<file path="config.mk">
export PLATFORM = asap7
export DESIGN_NAME = operand_fetch_unit
export DESIGN_NICKNAME = d
export VERILOG_FILES = /design/src/rtl/operand_fetch_unit.sv
export SDC_FILE = /design/constraint.sdc
export NUM_CORES = 1
export LEC_CHECK = 0
export BUFFER_PORTS_ARGS = -buffer_cell BUFx2_ASAP7_75t_R
export CORE_ASPECT_RATIO = 1.25
export CORE_MARGIN = 2
export CORE_UTILIZATION = 45
export CORNER = TC
export CTS_CLUSTER_SIZE = 8
export DETAILED_ROUTE_END_ITERATION = 10
export GPL_TIMING_DRIVEN = 0
export PLACE_DENSITY = 0.78
export SLEW_MARGIN = 20
export SYNTH_ARGS = -nofsm -noshare
export SYNTH_HDL_FRONTEND = slang
export SYNTH_SLANG_ARGS = --single-unit
</file>
<file path="constraint.sdc">
# times in ps, capacitances in fF
create_clock -name clk -period 870 [get_ports clk]
set_input_delay 130.5 -clock clk [delete_from_list [all_inputs] [get_ports clk]]
set_output_delay 130.5 -clock clk [all_outputs]
set_load 2 [all_outputs]
</file>
<file path="src/rtl/operand_fetch_unit.sv">
// operand_fetch_unit: multi-byte little-endian read sequencer over a pipelined memory port.
// Build macro PAGE_WRAP_EN enables in-page address wrap when a request sets req_page_wrap.
//
// state | meaning
// IDLE  | waiting for a request, req_ready high
// BUSY  | issuing reads and capturing returns into byte slots
// DONE  | result held on rsp_* until rsp_ready
module operand_fetch_unit #(
  parameter int ADDR_W     = 16,
  parameter int DATA_W     = 8,
  parameter int MAX_BYTES  = 4,
  parameter int RD_LATENCY = 1,
  localparam int LEN_W     = $clog2(MAX_BYTES + 1)
) (
  input  logic                        clk,
  input  logic                        resetn,
  input  logic                        req_valid,
  output logic                        req_ready,
  input  logic [ADDR_W-1:0]           req_addr,
  input  logic [LEN_W-1:0]            req_len,
  input  logic                        req_page_wrap,
  output logic [ADDR_W-1:0]           mem_addr,
  output logic                        mem_rd_en,
  input  logic                        mem_rdy,
  input  logic [DATA_W-1:0]           mem_rd_data,
  output logic                        rsp_valid,
  input  logic                        rsp_ready,
  output logic [MAX_BYTES*DATA_W-1:0] rsp_data,
  output logic [ADDR_W-1:0]           rsp_next_addr,
  output logic                        rsp_page_cross
);

  typedef enum logic [1:0] {IDLE, BUSY, DONE} state_t;

  state_t                        state_q, state_d;
  logic [ADDR_W-1:0]             start_q;
  logic [LEN_W-1:0]              len_q;
  logic                          wrap_q;
  logic [LEN_W-1:0]              iss_cnt;
  logic [LEN_W-1:0]              cap_cnt;
  logic [RD_LATENCY-1:0]         rd_pipe;
  logic [MAX_BYTES*DATA_W-1:0]   data_q;
  logic [ADDR_W-1:0]             next_q;
  logic                          cross_q;

  logic                          wrap_in;
  logic [LEN_W-1:0]              len_in;
  logic                          accept;
  logic                          issue_acc;
  logic                          ret_valid;

  // With wrap set, only the low byte of the address advances (page stays fixed).
  function automatic logic [ADDR_W-1:0] addr_add(input logic [ADDR_W-1:0] base,
                                                 input logic [LEN_W-1:0]  off,
                                                 input logic              wrap);
    logic [ADDR_W-1:0] off_ext;
    logic [ADDR_W-1:0] sum;
    off_ext = ADDR_W'(off);
    sum     = base + off_ext;
    if (wrap) sum = {base[ADDR_W-1:8], sum[7:0]};
    return sum;
  endfunction

`ifdef PAGE_WRAP_EN
  assign wrap_in = req_page_wrap;
`else
  logic page_wrap_unused;
  assign page_wrap_unused = req_page_wrap;
  assign wrap_in          = 1'b0;
`endif

  assign len_in    = (req_len > LEN_W'(MAX_BYTES)) ? LEN_W'(MAX_BYTES) : req_len;
  assign accept    = req_valid && req_ready;
  assign issue_acc = mem_rd_en && mem_rdy;
  assign ret_valid = rd_pipe[RD_LATENCY-1];

  assign mem_addr       = addr_add(start_q, iss_cnt, wrap_q);
  assign rsp_data       = data_q;
  assign rsp_next_addr  = next_q;
  assign rsp_page_cross = cross_q;

  always_ff @(posedge clk or negedge resetn) begin
    if (!resetn) state_q <= IDLE;
    else         state_q <= state_d;
  end

  always_comb begin
    state_d   = state_q;
    req_ready = 1'b0;
    rsp_valid = 1'b0;
    mem_rd_en = 1'b0;
    unique case (state_q)
      IDLE: begin
        req_ready = 1'b1;
        if (req_valid) state_d = BUSY;
      end
      BUSY: begin
        mem_rd_en = (iss_cnt < len_q);
        // cap_cnt is registered, so DONE follows the final capture by one cycle
        if (cap_cnt == len_q) state_d = DONE;
      end
      DONE: begin
        rsp_valid = 1'b1;
        if (rsp_ready) state_d = IDLE;
      end
      default: state_d = IDLE;
    endcase
  end

  always_ff @(posedge clk or negedge resetn) begin
    if (!resetn) begin
      start_q <= '0;
      len_q   <= '0;
      wrap_q  <= 1'b0;
      iss_cnt <= '0;
      cap_cnt <= '0;
      rd_pipe <= '0;
      data_q  <= '0;
      next_q  <= '0;
      cross_q <= 1'b0;
    end else begin
      rd_pipe[0] <= issue_acc;
      for (int i = 1; i < RD_LATENCY; i++) rd_pipe[i] <= rd_pipe[i-1];

      if (accept) begin
        start_q <= req_addr;
        len_q   <= len_in;
        wrap_q  <= wrap_in;
        iss_cnt <= '0;
        cap_cnt <= '0;
        data_q  <= '0;
        cross_q <= 1'b0;
        next_q  <= addr_add(req_addr, len_in, wrap_in);
      end

      if (issue_acc) begin
        iss_cnt <= iss_cnt + 1'b1;
        if (mem_addr[ADDR_W-1:8] != start_q[ADDR_W-1:8]) cross_q <= 1'b1;
      end

      // Returns arrive in issue order, so the capture counter selects the slot.
      if (ret_valid) begin
        for (int i = 0; i < MAX_BYTES; i++) begin
          if (cap_cnt == LEN_W'(i)) data_q[i*DATA_W +: DATA_W] <= mem_rd_data;
        end
        cap_cnt <= cap_cnt + 1'b1;
      end
    end
  end

endmodule

</file>
# --- After elaboration in Yosys (flattened, before gate mapping) ---
# Cells that the tools add are included.
op_classes:
  addsub: 4
  magnitude_cmp: 2
  n_eq_ne: 10
  muxes: 20
  reduce_logical: 7
ops:
  columns: ["operator", "n"]
  rows:
  - ["2-to-1 mux 32 bit", 2]
  - ["adder 16 x 3 -> 16 bit", 2]
  - ["2-to-1 mux 8 bit", 4]
  - ["2-to-1 mux 3 bit", 4]
  - ["!= test 8 bit", 1]
  - ["adder 3 x 1 -> 3 bit (second input constant)", 2]
  - ["equality test 3 x 2 -> 1 bit (second input constant)", 2]
  - ["2-to-1 mux 1 bit", 6]
  - ["2-to-1 mux 2 bit", 3]
  - ["!= test 2 bit (second input constant)", 3]
  - ["case mux 2 bit (3 select lines)", 1]
  - ["nonzero test 2 bit", 2]
  - ["equality test 3 x 1 -> 1 bit (second input constant)", 1]
  - ["equality test 3 bit", 1]
  - ["> comparator 3 bit (second input constant)", 1]
  - ["zero test 3 bit", 1]
  - ["< comparator 3 bit", 1]
  - ["AND reduction 3 bit", 1]
  - ["equality test 2 x 1 -> 1 bit (second input constant)", 1]
  - ["equality test 2 bit (second input constant)", 1]
  - ["logical AND 1 bit", 2]
  - ["zero test 2 bit", 1]
totals:
  register_bits: 77
  in_bits: 33
  out_inout_bits: 68
  elab_cells: 52

# --- Logic depth before layout (Yosys ltp) ---
logic_depth:
  ltp_word: 6
  mapped_depth: 9
  ltp_nobuf: 9

# --- Worst setup path after synthesis ---
# OpenSTA, ideal clock, no wires.
synth_timing:
  path_type: "reg-to-output"
  from: "reg iss_cnt[1]"
  to: "out mem_addr[12]"
  t_arrival_ps: 329.2
  setup_slack_ps: 410.3
  path_stages_with_launch: 7
  path_buffers: 1
  cell_sequence: "DFFASRHQNx1 OA211x2 OR5x1 OR3x1 BUFx3 OR4x1 XOR2x2"
synth_via:
  elab_chain_len: 1
synth_rtl:
  columns: ["element", "line_no", "rtl"]
  rows:
  - ["start, declared", "39", "logic [LEN_W-1:0] iss_cnt;"]
  - ["start signal, assigned", "137", "iss_cnt <= iss_cnt + 1'b1;"]
  - ["adder 16 x 3 -> 16 bit", "59", "sum = base + off_ext;"]
  - ["end, declared", "22", "output logic [ADDR_W-1:0] mem_addr,"]
# No other way between the ends.

# --- Worst setup path after layout ---
layout_timing:
  from: "reg iss_cnt[1]"
  to: "out mem_addr[15]"
# Same word-level chain as after synthesis.

==> impl_metrics.json <==
{
  "min_period_ps": 574,
  "netlist_instances": 382,
  "yosys_warnings": 1,
  "drive_above_1_share_pct": 35.5,
  "via_per_inst": 6.37,
  "critPathLaunchType": "register",
  "critPathSlowestCell": "DFFASRHQNx1",
  "io_buffers": 98,
  "drt-initial-drc-count": 86,
  "totalWireLength_mm": 1.34,
  "async_reset_ff_share_pct": 100,
  "max-slew-margin-rel_pct": 78.5,
  "hold_viol": 0,
  "wire_per_inst_um": 2.01,
  "finalCritPeriodShare_pct": 66.0,
  "grt.overflow.total": 0,
  "rows": 46,
  "cts.sinks": 77,
  "chipWidth_um": 14.2,
  "io_pins": 101,
  "path_delay_family": "simple AND/OR/NAND/NOR gates",
  "fmax_mhz": 1740,
  "hp-class": "reg2reg",
  "synth-seq-area-share_pct": 50.2,
  "cts_max_level": 3,
  "gp_congestion": 0.546,
  "syn-cell-area_sq_um": 58.1,
  "post_cts_resized": 0,
  "leakage_uw": 0.0479,
  "setup_viol": 0,
  "clkLatencyLatePin_ps": 64,
  "cp.arrival_ps": 443,
  "rsz0062_at_grt": "false",
  "drt-pass1-iter-count": 5,
  "via_count": 4245,
  "synth-main-ff-cell": "DFFASRHQNx1",
  "crit_chain": "OA211x2, OR5x1, OR3x1, BUFx3, OR4x1, XOR2x2, BUFx2",
  "die_y_um": 16.7,
  "drv_slew": 0,
  "numCtsBuffers": 9,
  "finalPower_uw": 451,
  "syn_avg_cell_area_sq_um": 0.152,
  "post-cts-setup-buffers": 0,
  "slowest_delay_ps": 89,
  "worstSetupPathType": "reg2out",
  "max-vdd-ir-drop_mv": 2.12,
  "area_delta_synth_final_pct": 27.0,
  "p_per_area_mw_per_mm2": 6110,
  "grt_pass1_vias": 3998,
  "tightest_slew_ps": 68.8,
  "antenna_cells": 0,
  "path_buf_inv": 2,
  "crit_required_ps": 740,
  "max_cap_violations": 0,
  "critPathMaxFanout": 7,
  "detail-route-antenna-nets": 0,
  "fin_nets": 604,
  "setup_tns_ps": 0,
  "final_util_pct": 58.8,
  "clock_path_buffers": 2,
  "root_buffer": "BUFx4",
  "hold_buffers": 0,
  "start_util_pct": 46.3,
  "hpwlAfterDp_mm": 1.09,
  "track_usage_pct": 6.92,
  "outcome": "complete, no violations",
  "die_area_sq_um": 237,
  "grt_max_degree": 38,
  "end_kind": "output pin",
  "skew_ps": 4.20,
  "path_clk_slew_ps": 26,
  "route.detailed.drc": 0,
  "cts_tree": "done",
  "grt_pass1_wl_mm": 2.11,
  "synth_cell_type_count": 31,
  "ys_seq_elements": 77,
  "coreArea_sq_um": 125
}
per-layer routing:
metal	vias to the layer above	GRT usage (%)	wire length (um)
M4	51	3.09	174
M5	0	1.90	45
M6	0	0	0
M1	1564	-	-
M2	2319	14.6	452
M3	311	14.1	665
M7	-	0	0
sequential cells by signal, indices dropped and copies added (netlist names):
signal	count
rsp_data	32
iss_cnt	3
cap_cnt	3
state_q	2
start_q	16
rsp_page_cross	1
len_q	3
rd_pipe	1
rsp_next_addr	16
cell type report:
type | instances | area [sq um]
Fill cell | 644 | 51.6
Buffer | 16 | 1.18
Timing Repair Buffer | 100 | 7.80
Multi-Input combinational cell | 225 | 25.0
Clock buffer | 10 | 1.12
Tie cell | 77 | 3.37
Clock inverter | 6 | 0.744
Tap cell | 92 | 2.68
Inverter | 63 | 2.76
Sequential cell | 77 | 29.2
worst register-to-register path: cells and delay by family, from the launching register on:
| kind | cells | stage delay (ps) |
|---|---|---|
| flip-flops | 1 | 89 |
| AO/OA/AOI/OAI | 2 | 74 |
| AND/OR/NAND/NOR | 2 | 108 |
Yosys cell counts (all sizes together), types with 3 or more instances:
| master | number | share of area (%) |
|---|---|---|
| AND2 | 11 | 1.7 |
| AND3 | 17 | 2.6 |
| AND4 | 8 | 1.4 |
| AND5 | 3 | 0.60 |
| AO21 | 27 | 4.1 |
| AO22 | 36 | 8.1 |
| AOI21 | 3 | 0.60 |
| BUF | 16 | 2.0 |
| DFFASRHQN | 77 | 50 |
| INV | 63 | 4.7 |
| NAND2 | 7 | 1.1 |
| NOR2 | 25 | 3.8 |
| OA21 | 13 | 2.3 |
| OAI21 | 6 | 1.2 |
| OR2 | 15 | 2.3 |
| OR3 | 9 | 1.4 |
| OR4 | 3 | 0.53 |
| XNOR2 | 7 | 1.9 |
| XOR2 | 23 | 6.3 |
worst paths after layout:
path	from	endpoint	slack, ps	cells after the start
setup / recovery	iss_cnt[1]	mem_addr[15]	296	7
hold / removal	rsp_page_cross	rsp_page_cross	57	1
setup reg to reg	iss_cnt[1]	rsp_page_cross	579	4
hold reg to reg	rsp_page_cross	rsp_page_cross	57	1
max in group asynchronous	resetn	start_q[7]	736	2
min in group asynchronous	resetn	rsp_data[13]	63	1
placed cells by master (no fill, tap or decap):
cell type	count
OA21x2	13
AO221x1	1
AO32x1	1
OAI22x1	1
NAND3x1	1
CKINVDCx5p33	1
OA222x2	1
BUFx10	1
MAJx2	1
INVx1	63
BUFx3	2
AND5x1	3
OR4x1	3
XOR2x2	23
AND3x1	17
BUFx2	112
XNOR2x2	7
FAx1	2
BUFx16f	2
OA211x2	1
INVx3	1
OAI21x1	6
BUFx4	9
NAND2x1	7
NOR2x1	25
AO22x1	36
DFFASRHQNx1	77
AO21x1	27
AND4x1	8
OR5x1	1
AOI21x1	3
AOI211x1	2
OR3x1	9
AND2x2	11
INVx4	4
TIEHIx1	77
OR2x2	15
cells by family after synthesis:
family          share of synthesized area [%]
simple gates                             15.7
compound gates                           18.1
buf+inv                                  6.77
flops                                    50.2
xor+xnor                                 8.28
fa+ha+maj                               0.928
other cells                            0.0752
power by group:
part           switching [uW]  internal, uW
Combinational             107           111
Sequential               29.7           137
Clock                    39.7          26.9
Total                     176           274
stage by stage:
step	setup WS (ps)	hold slack [ps]	std cells	cell area, sq um
final	296	56.8	666	73.8
after global routing	285	58.5	666	73.8
after CTS	295	57.4	666	73.8
after detailed placement	370	57.2	650	71.9
after global placement	376	56.9	648	71.3
after floorplan	410	55.1	458	61.5
(Power assumes the default switching activity.)
